### src/rtl/santim_pkg.sv
// Shared definitions for the sanity timer: FSM encoding, DELQA timeout table,
// and the BDCOK pulse length used by the downstream pulse stage.
package santim_pkg;

    typedef enum logic [1:0] {
        StIdle    = 2'd0,
        StRun     = 2'd1,
        StExpired = 2'd2
    } santim_state_e;

    localparam int unsigned BDCOK_LIMIT = 10;

    // Timeout in quarter-second units for each select code.
    function automatic logic [15:0] santim_lim(input logic [2:0] sel);
        logic [15:0] lim;
        case (sel)
            3'd0:    lim = 16'd1;
            3'd1:    lim = 16'd4;
            3'd2:    lim = 16'd16;
            3'd3:    lim = 16'd64;
            3'd4:    lim = 16'd240;
            3'd5:    lim = 16'd960;
            3'd6:    lim = 16'd3840;
            default: lim = 16'd15360;
        endcase
        return lim;
    endfunction

endpackage

### src/rtl/santim_prescale.sv
// Quarter-second prescaler: counts 0..PRESCALE-1 while enabled, pulses tick_o on the
// last count, and sits at zero whenever disabled or cleared.
module santim_prescale #(
    parameter int unsigned PRESCALE = 625000
) (
    input  logic clock_i,
    input  logic rst_n_i,
    input  logic en_i,
    input  logic clr_i,
    output logic tick_o
);

    localparam logic [19:0] LAST = 20'(PRESCALE - 1);

    logic [19:0] r_cnt;
    logic        w_last;

    assign w_last = (r_cnt == LAST);
    assign tick_o = en_i & w_last;

    always_ff @(posedge clock_i or negedge rst_n_i) begin
        if (!rst_n_i) begin
            r_cnt <= '0;
        end else if (clr_i || !en_i || w_last) begin
            r_cnt <= '0;
        end else begin
            r_cnt <= r_cnt + 20'd1;
        end
    end

endmodule

### src/rtl/santim_wdt.sv
// Sanity watchdog: host activity restarts a DELQA-table timeout; on expiry gen_o is held
// high for the BDCOK pulse stage. Optional SANTIM_WDT_STAT_EN adds an expiry counter.
module santim_wdt
    import santim_pkg::*;
#(
    parameter int unsigned PRESCALE = 625000,
    parameter int unsigned HOLD_MIN = 16
) (
    input  logic       clock_i,
    input  logic       rst_n_i,
    input  logic       ena_i,
    input  logic [2:0] sel_i,
    input  logic       load_i,
    input  logic       kick_i,
    output logic       gen_o,
    output logic       run_o
`ifdef SANTIM_WDT_STAT_EN
    ,
    output logic [7:0] exp_cnt_o
`endif
);

    // Never let the hold drop below what the pulse stage needs to reach its limit.
    localparam int unsigned HOLD_EFF  = (HOLD_MIN > BDCOK_LIMIT + 1) ? HOLD_MIN : BDCOK_LIMIT + 2;
    localparam int unsigned HOLD_W    = $clog2(HOLD_EFF);
    localparam logic [HOLD_W-1:0] HOLD_LAST = HOLD_W'(HOLD_EFF - 1);

    santim_state_e     r_state;
    santim_state_e     w_state_d;
    logic [2:0]        r_sel;
    logic [15:0]       r_qcnt;
    logic [HOLD_W-1:0] r_hold;
    logic              r_gen;
    logic              r_run;

    logic        w_tick;
    logic        w_restart;
    logic        w_in_run;
    logic        w_pre_clr;
    logic        w_expire;
    logic        w_hold_sat;
    logic [15:0] w_lim_last;

    assign w_restart  = kick_i | load_i;
    assign w_in_run   = (r_state == StRun);
    assign w_pre_clr  = ~w_in_run | w_restart;
    assign w_lim_last = santim_lim(r_sel) - 16'd1;
    assign w_expire   = w_in_run & w_tick & (r_qcnt == w_lim_last);
    assign w_hold_sat = (r_hold == HOLD_LAST);

    santim_prescale #(
        .PRESCALE (PRESCALE)
    ) u_prescale (
        .clock_i (clock_i),
        .rst_n_i (rst_n_i),
        .en_i    (w_in_run),
        .clr_i   (w_pre_clr),
        .tick_o  (w_tick)
    );

    always_comb begin
        w_state_d = r_state;
        unique case (r_state)
            StIdle: begin
                if (ena_i) w_state_d = StRun;
            end
            StRun: begin
                if (!ena_i)         w_state_d = StIdle;
                else if (w_restart) w_state_d = StRun;
                else if (w_expire)  w_state_d = StExpired;
            end
            StExpired: begin
                if (!ena_i)                       w_state_d = StIdle;
                else if (w_hold_sat && w_restart) w_state_d = StRun;
            end
            default: w_state_d = StIdle;
        endcase
    end

    always_ff @(posedge clock_i or negedge rst_n_i) begin
        if (!rst_n_i) begin
            r_state <= StIdle;
            r_gen   <= 1'b0;
            r_run   <= 1'b0;
            r_sel   <= 3'd0;
        end else begin
            r_state <= w_state_d;
            r_gen   <= (w_state_d == StExpired);
            r_run   <= (w_state_d == StRun);
            if (load_i) r_sel <= sel_i;
        end
    end

    // Quarter count and hold count both restart from zero on every entry to their state.
    always_ff @(posedge clock_i or negedge rst_n_i) begin
        if (!rst_n_i) begin
            r_qcnt <= '0;
            r_hold <= '0;
        end else begin
            if (w_pre_clr)   r_qcnt <= '0;
            else if (w_tick) r_qcnt <= r_qcnt + 16'd1;

            if (r_state != StExpired) r_hold <= '0;
            else if (!w_hold_sat)     r_hold <= r_hold + 1'b1;
        end
    end

`ifdef SANTIM_WDT_STAT_EN
    logic [7:0] r_exp_cnt;

    always_ff @(posedge clock_i or negedge rst_n_i) begin
        if (!rst_n_i) begin
            r_exp_cnt <= '0;
        end else if (w_in_run && (w_state_d == StExpired) && (r_exp_cnt != 8'hff)) begin
            r_exp_cnt <= r_exp_cnt + 8'd1;
        end
    end

    assign exp_cnt_o = r_exp_cnt;
`endif

    assign gen_o = r_gen;
    assign run_o = r_run;

endmodule

### config.mk
export PLATFORM = asap7
export DESIGN_NAME = santim_wdt
export DESIGN_NICKNAME = d
export VERILOG_FILES = /design/src/rtl/santim_pkg.sv /design/src/rtl/santim_prescale.sv /design/src/rtl/santim_wdt.sv
export SDC_FILE = /design/constraint.sdc
export NUM_CORES = 1
export LEC_CHECK = 0
export ABC_AREA = 1
export BUFFER_PORTS_ARGS = -buffer_cell BUFx2_ASAP7_75t_R
export CAP_MARGIN = 20
export CORE_MARGIN = 1.2
export CORE_UTILIZATION = 30
export CORNER = WC
export DETAILED_ROUTE_END_ITERATION = 8
export SYNTH_ARGS = -nofsm -noshare
export SYNTH_HDL_FRONTEND = slang
export SYNTH_SLANG_ARGS = --single-unit
### constraint.sdc
# times in ps, capacitances in fF
create_clock -name clock_i -period 541 [get_ports clock_i]
set_clock_uncertainty 5 [all_clocks]
set_input_delay 27.05 -clock clock_i [delete_from_list [all_inputs] [get_ports clock_i]]
set_output_delay 27.05 -clock clock_i [all_outputs]
set_load 1 [all_outputs]
==> results of run 1 <==
-- layer usage --
layer / up-vias / track usage / part of all wire
M5: 0 / 0.01692 / 0.035
M3: 69 / 0.08893 / 0.52
M4: 14 / 0.007546 / 0.041
M6: 0 / 0 / 0
M2: 1495 / 0.09673 / 0.40
M1: 1070 / - / -
M7: - / 0 / 0
-- stage by stage --
stage               cells  setup WS [ps]  area, µm²  hold slack [ps]  total power, µW
floorplan             354          123.4      45.27           -6.198            63.70
global placement      442          85.46      47.75            57.10            66.67
detailed placement    442          85.60      47.75            57.26            66.88
CTS                   461          81.46      49.38            2.435            111.1
global route          461          57.13      49.38           0.7488            114.8
finish                461          82.56      49.38           0.2233            109.4
-- worst max path at each step --
stage               cells after the start                     end  slack (ps)                      startpoint
finish                                  8  r_qcnt[12]$_DFFE_PN0P_          83   u_prescale.r_cnt[5]$_DFF_PN0_
floorplan                               9  r_qcnt[12]$_DFFE_PN0P_         123  u_prescale.r_cnt[12]$_DFF_PN0_
detailed placement                      8  r_qcnt[12]$_DFFE_PN0P_          86  u_prescale.r_cnt[14]$_DFF_PN0_
CTS                                     8  r_qcnt[12]$_DFFE_PN0P_          81   u_prescale.r_cnt[5]$_DFF_PN0_
global route                            8  r_qcnt[12]$_DFFE_PN0P_          57   u_prescale.r_cnt[5]$_DFF_PN0_
global placement                        9  r_qcnt[12]$_DFFE_PN0P_          85  u_prescale.r_cnt[12]$_DFF_PN0_
-- registers in the layout, indices dropped and copies added, names as in the netlist --
register          flops
gen_o                 1
u_prescale.r_cnt     20
run_o                 1
r_qcnt               16
r_sel                 3
r_hold                4
-- critical path: cells and delay by family, from the launching register on --
kind / cells / cell delay (ps)
AND/OR/NAND/NOR: 7 / 273
flip-flops: 1 / 120
AO/OA/AOI/OAI: 1 / 24
-- cells by family (layout without fill, tap and decap cells) --
kind of cell / count (synthesis) / after routing / synth area share
AOI/OAI and AO/OA: 57 / 57 / 0.1406
xor gates and xnor gates: 7 / 7 / 0.02590
buffers and inverters: 48 / 69 / 0.06458
DFF: 45 / 45 / 0.3935
other: 1 / 45 / 0.001009
and+or+nand+nor: 152 / 152 / 0.3744
-- power breakdown --
group	leakage (µW)	internal [µW]	switching (µW)
Clock	0.0125	19.4	23.2
Sequential	0.0830	44.2	2.29
Combinational	0.347	7.44	12.5
-- timing repair --
item / CTS / global route
endpoints found under the hold margin: 37 / 0
endpoints found under the setup margin: 0 / 0
hold buffers: 12 / 0
-- final cells by class --
cell class	instances	area [µm²]	share of cell area
Multi-Input combinational cell	216	23.44	0.4748
Sequential cell	45	17.06	0.3454
Tap cell	86	2.508	0.05078
Tie cell	45	1.968	0.03986
Inverter	39	1.895	0.03838
Timing Repair Buffer	23	1.750	0.03543
Clock buffer	7	0.7582	0.01535
-- layout by cell type (no fill, tap or decap), drive strengths merged --
cell type,n
OR2,2
NAND3,9
AOI21,15
AOI22,1
OA211,1
OAI21,13
TIEHI,45
OA21,8
AO21,18
NOR2,47
NOR3,5
BUF,30
DFFASRHQN,45
AND3,22
OR4,2
XOR2,7
AND2,10
NAND2,43
OR3,12
AOI211,1
INV,39
==> results.json, run 1 <==
{
  "avgSynthCellArea_um2": 0.1398,
  "avgRoutedWirePerCell_um": 1.482,
  "relSlewSlack": 0.2796,
  "report.final.slew_viol_count": 0,
  "cap_viol_max_count": 0,
  "period_needed_ps": 458.4,
  "r2r_start": "u_prescale.r_cnt[5]$_DFF_PN0_",
  "clkLatencyLatePin_ps": 83,
  "cts_setup_buffers": 0,
  "synth-seq-cells": 45,
  "grt_max_degree": 34,
  "die_h_um": 14.42,
  "vias": 2648,
  "clockRootBuffer": "BUFx4",
  "h-tree-depth": 2,
  "leakagePower_uw": 0.4428,
  "wl_m2_um": 272,
  "clkTransAtPathRegs_ps": 36,
  "synth_most_common_cell": "DFFASRHQNx1",
  "ys.flop_type": "DFFASRHQNx1",
  "yosys_warnings": 1,
  "tritoncts.num_buffers": 5,
  "grt_pass1_wl_mm": 1.188,
  "ir_drop_mv": 1.024,
  "r2r_slack_ps": 83,
  "worstReg2RegEnd": "r_qcnt[12]$_DFFE_PN0P_",
  "drt_wl_total_um": 683,
  "crit_path_frequent_cell": "NAND2x2",
  "grt_usage": 0.04325,
  "arrival_ps": 502,
  "dp_hpwl_um": 513.8,
  "cts_tree": "built",
  "rows": 43,
  "clock_sinks": 45,
  "setup_tns_ps": 0,
  "status": "complete, no violations",
  "crit_chain": "NOR2x1, NAND2x2, NOR2x2, NAND3x2, NAND2x2, NAND3x2, NAND2x2, AOI22x1",
  "synth-async-reset-ratio": 1.000,
  "critPathLaunchType": "flip-flop",
  "syn_inst": 310,
  "fill_cells": 682,
  "synth.distinct_cells": 33,
  "syn_to_final_growth_pct": 13.93,
  "cp-end-kind": "flip-flop",
  "synth_top_area_cell": "DFFASRHQNx1",
  "start_util": 0.3128,
  "power_density_nw_per_um2": 2215,
  "drt_iter0_drc": 49,
  "path_class": "reg2reg",
  "worst_hold_path_type": "in2async",
  "finalSetupViolations": 0,
  "synth_area_leaders": "DFFASRHQNx1 (39%), NOR2x1 (7.9%), NAND2x1 (6.9%)",
  "first_pass_iters": 3,
  "die-area_um2": 207.9,
  "rsz0062_at_grt": "no",
  "synth_common_cells": "DFFASRHQNx1 (45), NOR2x1 (39), NAND2x1 (34), INVx1 (30), AND3x1 (22)",
  "vias_per_cell": 5.744,
  "grt-ovfl-total": 0,
  "synth_top_area_share": 0.3935,
  "drc": 0,
  "worstPathMaxFanout": 9,
  "grt_pass1_vias": 2615,
  "post_cts_resized": 0,
  "report.final.hold_viol_count": 0,
  "synth_area_um2": 43.35,
  "period_share": 0.8474,
  "finish.utilization": 0.3564,
  "worst_pin_slew_ps": 230.5,
  "clock_path_buffers": 2,
  "port_buffers": 9,
  "finalNetCount": 383,
  "max_stage_delay_ps": 120,
  "critPathSlowestCell": "DFFASRHQNx1",
  "wl_m3_um": 357,
  "m4WireLength_um": 28,
  "clock.fmax_mhz": 2181,
  "gp_congestion": 0.5401,
  "drive_above_1_share": 0.2480,
  "required_ps": 584,
  "core_um2": 138.6,
  "fp.dieW_um": 14.42,
  "worst_r2r_path_depth": 8,
  "ioPinCount": 10,
  "ys_seq_area_frac": 0.3935,
  "ant_nets": 0,
  "n_antenna_cell": 0
}
No activity file was read; power rests on OpenSTA's default activity.
==> run 2, diff against run 1 <==
ABC_AREA = 0   (was 1)
clock period = 420 ps   (was 541 ps; I/O delays follow)
==> results.json, run 2 <==
{
  "ant_nets": 0,
  "fill_cells": 644,
  "power_density_nw_per_um2": 2644,
  "ys_seq_area_frac": 0.4308,
  "grt_max_degree": 25,
  "ioPinCount": 10,
  "ir_drop_mv": 0.9918,
  "synth_area_leaders": "DFFASRHQNx1 (43%), AND3x1 (5.7%), NAND2x1 (4.9%)",
  "finalSetupViolations": 35,
  "first_pass_iters": 3,
  "n_antenna_cell": 0,
  "worstPathMaxFanout": 3,
  "finalNetCount": 420,
  "rows": 41,
  "largest_register": "u_prescale.r_cnt",
  "synth_common_cells": "DFFASRHQNx1 (45), INVx1 (30), AND3x1 (26), NAND2x1 (22), OR3x1 (17)",
  "synth.distinct_cells": 36,
  "fp.dieW_um": 13.89,
  "gr-usage-m4": 0.01307,
  "drt_wl_total_um": 765,
  "path_class": "reg2reg",
  "report.final.hold_viol_count": 0,
  "grt-ovfl-total": 0,
  "drive_above_1_share": 0.3835,
  "leakagePower_uw": 0.5514,
  "clock_path_buffers": 2,
  "period_share": 1.151,
  "clkLatencyLatePin_ps": 83,
  "worst_r2r_path_depth": 6,
  "clockRootBuffer": "BUFx4",
  "start_util": 0.3139,
  "h-tree-depth": 2,
  "cp-end-kind": "flip-flop",
  "worstReg2RegEnd": "u_prescale.r_cnt[19]$_DFF_PN0_",
  "relSlewSlack": 0.4893,
  "grt_pass1_vias": 2792,
  "grt.busiest_layer": "M2",
  "critPathLaunchType": "flip-flop",
  "synth_area_um2": 39.60,
  "layout_commonest_cell": "BUFx2",
  "crit_chain": "OR5x2, OR4x2, OR4x2, OR4x1, XNOR2x1, AND2x4",
  "core_um2": 126.1,
  "report.final.slew_viol_count": 0,
  "period_needed_ps": 483.6,
  "worst_hold_path_type": "in2async",
  "cap_viol_max_count": 0,
  "worst_pin_slew_ps": 163.4,
  "dp_hpwl_um": 570.2,
  "synth_most_common_cell": "DFFASRHQNx1",
  "grtUsagem3": 0.1034,
  "die_h_um": 13.89,
  "placed_area_um2": 49.05,
  "synth_top_area_cell": "DFFASRHQNx1",
  "drc": 0,
  "finish.utilization": 0.4058,
  "place_ws_ps": -66.58,
  "arrival_ps": 533,
  "grt_pass1_wl_mm": 1.269,
  "vias": 3029,
  "vias_per_cell": 6.132,
  "mostFrequentLayoutCells": "BUFx2 (84), DFFASRHQNx1 (45), TIEHIx1 (45)",
  "gp_congestion": 0.5369,
  "largest_reg_flops": 20,
  "clock_sinks": 45,
  "avgSynthCellArea_um2": 0.1414,
  "status": "finished, violations left",
  "yosys_warnings": 1,
  "r2r_start": "u_prescale.r_cnt[3]$_DFF_PN0_",
  "reg.largest.list": "u_prescale.r_cnt: 20 flops, r_qcnt: 16 flops, r_hold: 4 flops",
  "synth-async-reset-ratio": 1.000,
  "crit_path_frequent_cell": "OR4x2",
  "max_stage_delay_ps": 95,
  "syn_to_final_growth_pct": 29.27,
  "syn_inst": 280,
  "clock.fmax_mhz": 2068,
  "design_area_um2": 51.19,
  "hold_ws_ps": 7.214,
  "grtUsagem2": 0.1148,
  "drt_iter0_drc": 63,
  "r2r_slack_ps": -64,
  "clkTransAtPathRegs_ps": 38,
  "worst_slack_ps": -63.56,
  "die-area_um2": 192.9,
  "grt_usage": 0.04972,
  "violations": "negative setup slack",
  "synth-seq-cells": 45,
  "port_buffers": 9,
  "critPathSlowestCell": "DFFASRHQNx1",
  "required_ps": 470,
  "avgRoutedWirePerCell_um": 1.549,
  "cts_tree": "built",
  "rsz0062_at_grt": "yes",
  "tritoncts.num_buffers": 5,
  "ys.flop_type": "DFFASRHQNx1",
  "synth_top_area_share": 0.4308
}
-- run 2: power by group --
part,leakage [µW],internal (µW),switching [µW]
combinational,0.456,10.3,12.2
sequential,0.0831,56.3,1.02
clock,0.0125,24.9,30.0
total,0.551,91.6,43.2
-- run 2: worst max-delay path by stage --
stage / from / end / slack (ps) / cells past startpoint
floorplan: u_prescale.r_cnt[1]$_DFF_PN0_ / u_prescale.r_cnt[19]$_DFF_PN0_ / -111 / 6
global placement: u_prescale.r_cnt[4]$_DFF_PN0_ / u_prescale.r_cnt[19]$_DFF_PN0_ / -65 / 6
detailed placement: u_prescale.r_cnt[4]$_DFF_PN0_ / u_prescale.r_cnt[19]$_DFF_PN0_ / -67 / 6
CTS: u_prescale.r_cnt[3]$_DFF_PN0_ / u_prescale.r_cnt[19]$_DFF_PN0_ / -68 / 6
global route: u_prescale.r_cnt[3]$_DFF_PN0_ / u_prescale.r_cnt[19]$_DFF_PN0_ / -73 / 6
finish: u_prescale.r_cnt[3]$_DFF_PN0_ / u_prescale.r_cnt[19]$_DFF_PN0_ / -64 / 6
-- run 2: logic make-up after synthesis --
kind of cell,synth area share
XOR/XNOR,0.02909
AND/OR/NAND/NOR,0.3166
buffers and inverters,0.06664
adder cells (fa/ha/maj),0.006627
flip-flops,0.4308
other,0.001105
AO/OA/AOI/OAI,0.1491
-- run 2: critical path: cells and delay by family, from the launching register on --
family	cells	cell delay (ps)
AND/OR/NAND/NOR	5	331
XOR/XNOR	1	24
flip-flops	1	95
-- run 2: routing by layer --
| layer | part of all wire | wire (µm) |
|---|---|---|
| M3 | 0.51 | 388 |
| M6 | 0 | 0 |
| M7 | 0 | 0 |
| M4 | 0.058 | 44 |
| M2 | 0.42 | 323 |
| M5 | 0.010 | 8 |
-- run 2: layout make-up --
class                   count  area [µm²]  area share
flip-flops and latches     45       17.06      0.3332
multi-input cells         187       20.06      0.3919
repair buffers             98       7.625      0.1490
clock buffers               7      0.7582     0.01481
inverters                  30       1.327     0.02592
well taps                  82       2.391     0.04671
tie cells                  45       1.968     0.03845
-- run 2: stage by stage --
stage	cells	setup TNS [ps]	power (µW)
2_1_floorplan	324	-848.4	73.91
3_3_place_gp	470	-1518	79.45
3_5_place_dp	470	-1487	79.59
4_1_cts	491	-1631	136.6
5_1_grt	494	-1525	141.2
6_report	494	-1056	135.3
-- run 2: what timing repair did --
action                                  CTS  global route
endpoints found under the hold margin    29             0
hold buffers                             14             0
setup buffers                             0             3
pin swaps                                 4            11
cloned                                    0             0
resized for setup                         2             5
endpoints found under the setup margin   36            36
==> run 3, diff against run 2 <==
TNS_END_PERCENT = 5   (was default)
==> results.json, run 3 (synthesized netlist as in run 2, its figures left out) <==
{
  "clock.fmax_mhz": 2049,
  "drc": 0,
  "cts_tree": "built",
  "syn_to_final_growth_pct": 30.78,
  "required_ps": 470,
  "ioPinCount": 10,
  "rows": 41,
  "core_um2": 126.1,
  "finalNetCount": 426,
  "status": "finished, violations left",
  "grt_pass1_vias": 2866,
  "period_needed_ps": 487.9,
  "grt_max_degree": 28,
  "layout_commonest_cell": "BUFx2",
  "avgRoutedWirePerCell_um": 1.543,
  "drt_wl_total_um": 773,
  "seq_area_um2": 17.06,
  "start_util": 0.3139,
  "worstPathMaxFanout": 3,
  "violations": "negative setup slack",
  "mostFrequentLayoutCells": "BUFx2 (87), DFFASRHQNx1 (45), TIEHIx1 (45)",
  "finish.utilization": 0.4106,
  "gr-usage-m4": 0.01225,
  "tritoncts.num_buffers": 5,
  "clock_path_buffers": 2,
  "largest_reg_flops": 20,
  "worst_pin_slew_ps": 122.1,
  "gp_congestion": 0.5630,
  "report.final.slew_viol_count": 0,
  "r2r_start": "u_prescale.r_cnt[1]$_DFF_PN0_",
  "clkTransAtPathRegs_ps": 38,
  "grt-ovfl-total": 0,
  "die-area_um2": 192.9,
  "worst_hold_path_type": "in2reg",
  "hold_ws_ps": 3.384,
  "arrival_ps": 538,
  "vias_per_cell": 6.024,
  "report.final.hold_viol_count": 0,
  "placed_area_um2": 49.79,
  "largest_register": "u_prescale.r_cnt",
  "crit_start": "u_prescale.r_cnt[1]$_DFF_PN0_",
  "ant_nets": 0,
  "grt_usage": 0.05070,
  "setup_tns_ps": -985.2,
  "die_h_um": 13.89,
  "place_ws_ps": -71.54,
  "fill_cells": 627,
  "n_antenna_cell": 0,
  "rsz0062_at_grt": "yes",
  "finalSetupViolations": 35,
  "grtUsagem2": 0.1190,
  "grt_pass1_wl_mm": 1.304,
  "clkLatencyLatePin_ps": 83,
  "critPathLaunchType": "flip-flop",
  "path_class": "reg2reg",
  "design_area_um2": 51.79,
  "hp-start": "load_i",
  "cp-end-kind": "flip-flop",
  "grtUsagem3": 0.1066,
  "worst_slack_ps": -67.93,
  "fp.dieW_um": 13.89,
  "dp_hpwl_um": 580.6,
  "relSlewSlack": 0.6184,
  "grt.busiest_layer": "M2",
  "power_density_nw_per_um2": 2660,
  "drive_above_1_share": 0.3890,
  "vias": 3018,
  "clockRootBuffer": "BUFx4",
  "h-tree-depth": 2,
  "reg.largest.list": "u_prescale.r_cnt: 20 flops, r_qcnt: 16 flops, r_hold: 4 flops",
  "ir_drop_mv": 1.020,
  "leakagePower_uw": 0.5734,
  "cap_viol_max_count": 0,
  "multi_input_area_um2": 19.89,
  "port_buffers": 9,
  "first_pass_iters": 3,
  "clock_sinks": 45,
  "period_share": 1.162,
  "drt_iter0_drc": 55
}
## run 3: changes by cell type in the layout (fill, tap and decap cells not counted)
cell,before,now
INVx3,0,1
INVx1,29,30
AND5x2,1,0
BUFx2,84,87
BUFx6f,4,8
INVx2,1,0
AND5x1,4,5
BUFx3,10,9
## run 3: metal layers
metal  up-vias  share of wire  wire (µm)
M1        1200              -          -
M2        1720           0.42        328
M3          93           0.51        396
M4           5          0.053         41
M5           0         0.0065          5
M6           0              0          0
M7           -              0          0
## run 3: worst max-delay path, cell delays in order (launching register included)
cell	delay [ps]
DFFASRHQNx1	98
OR5x2	92
OR4x2	75
OR4x2	70
OR4x1	65
XNOR2x1	25
AND2x4	31
## run 3: what timing repair did
| action | CTS | global route |
|---|---|---|
| gates resized for setup | 9 | 1 |
| setup buffers | 1 | 0 |
| setup endpoints to repair | 36 | 36 |
| endpoints found under the hold margin | 23 | 0 |
| pin swaps | 13 | 5 |
| hold buffers | 12 | 0 |
## run 3: worst paths after layout
| kind | endpoint | slack [ps] | depth (start not counted) |
|---|---|---|---|
| max | u_prescale.r_cnt[19]$_DFF_PN0_ | -68 | 6 |
| min | r_sel[0]$_DFFE_PN0P_ | 3 | 3 |
| max reg2reg | u_prescale.r_cnt[19]$_DFF_PN0_ | -68 | 6 |
| min reg2reg | r_hold[3]$_DFFE_PN0P_ | 84 | 1 |
| max in group asynchronous | r_qcnt[14]$_DFFE_PN0P_ | 354 | 4 |
| min in group asynchronous | r_qcnt[0]$_DFFE_PN0P_ | 13 | 4 |
## run 3: power by group
| group | leakage [µW] | switching [µW] | total (µW) | internal (µW) |
|---|---|---|---|---|
| logic | 0.477 | 12.8 | 24.0 | 10.7 |
| clock network | 0.0136 | 31.0 | 56.7 | 25.7 |
| registers | 0.0831 | 0.637 | 57.0 | 56.3 |
## run 3: per-stage QoR
step / std cells / power (µW)
2_1_floorplan: 324 / 72.89
3_3_place_gp: 480 / 80.62
3_5_place_dp: 480 / 80.77
4_1_cts: 501 / 139.3
5_1_grt: 501 / 144.0
6_report: 501 / 137.7
## run 3: cell type report
type / count / area share
tie cells: 45 / 0.03801
clock inverters: 1 / 0.001408
well taps: 82 / 0.04617
clock buffers: 7 / 0.01464
multi-input cells: 187 / 0.3840
flip-flops and latches: 45 / 0.3294
repair buffers: 104 / 0.1610
inverters: 30 / 0.02534
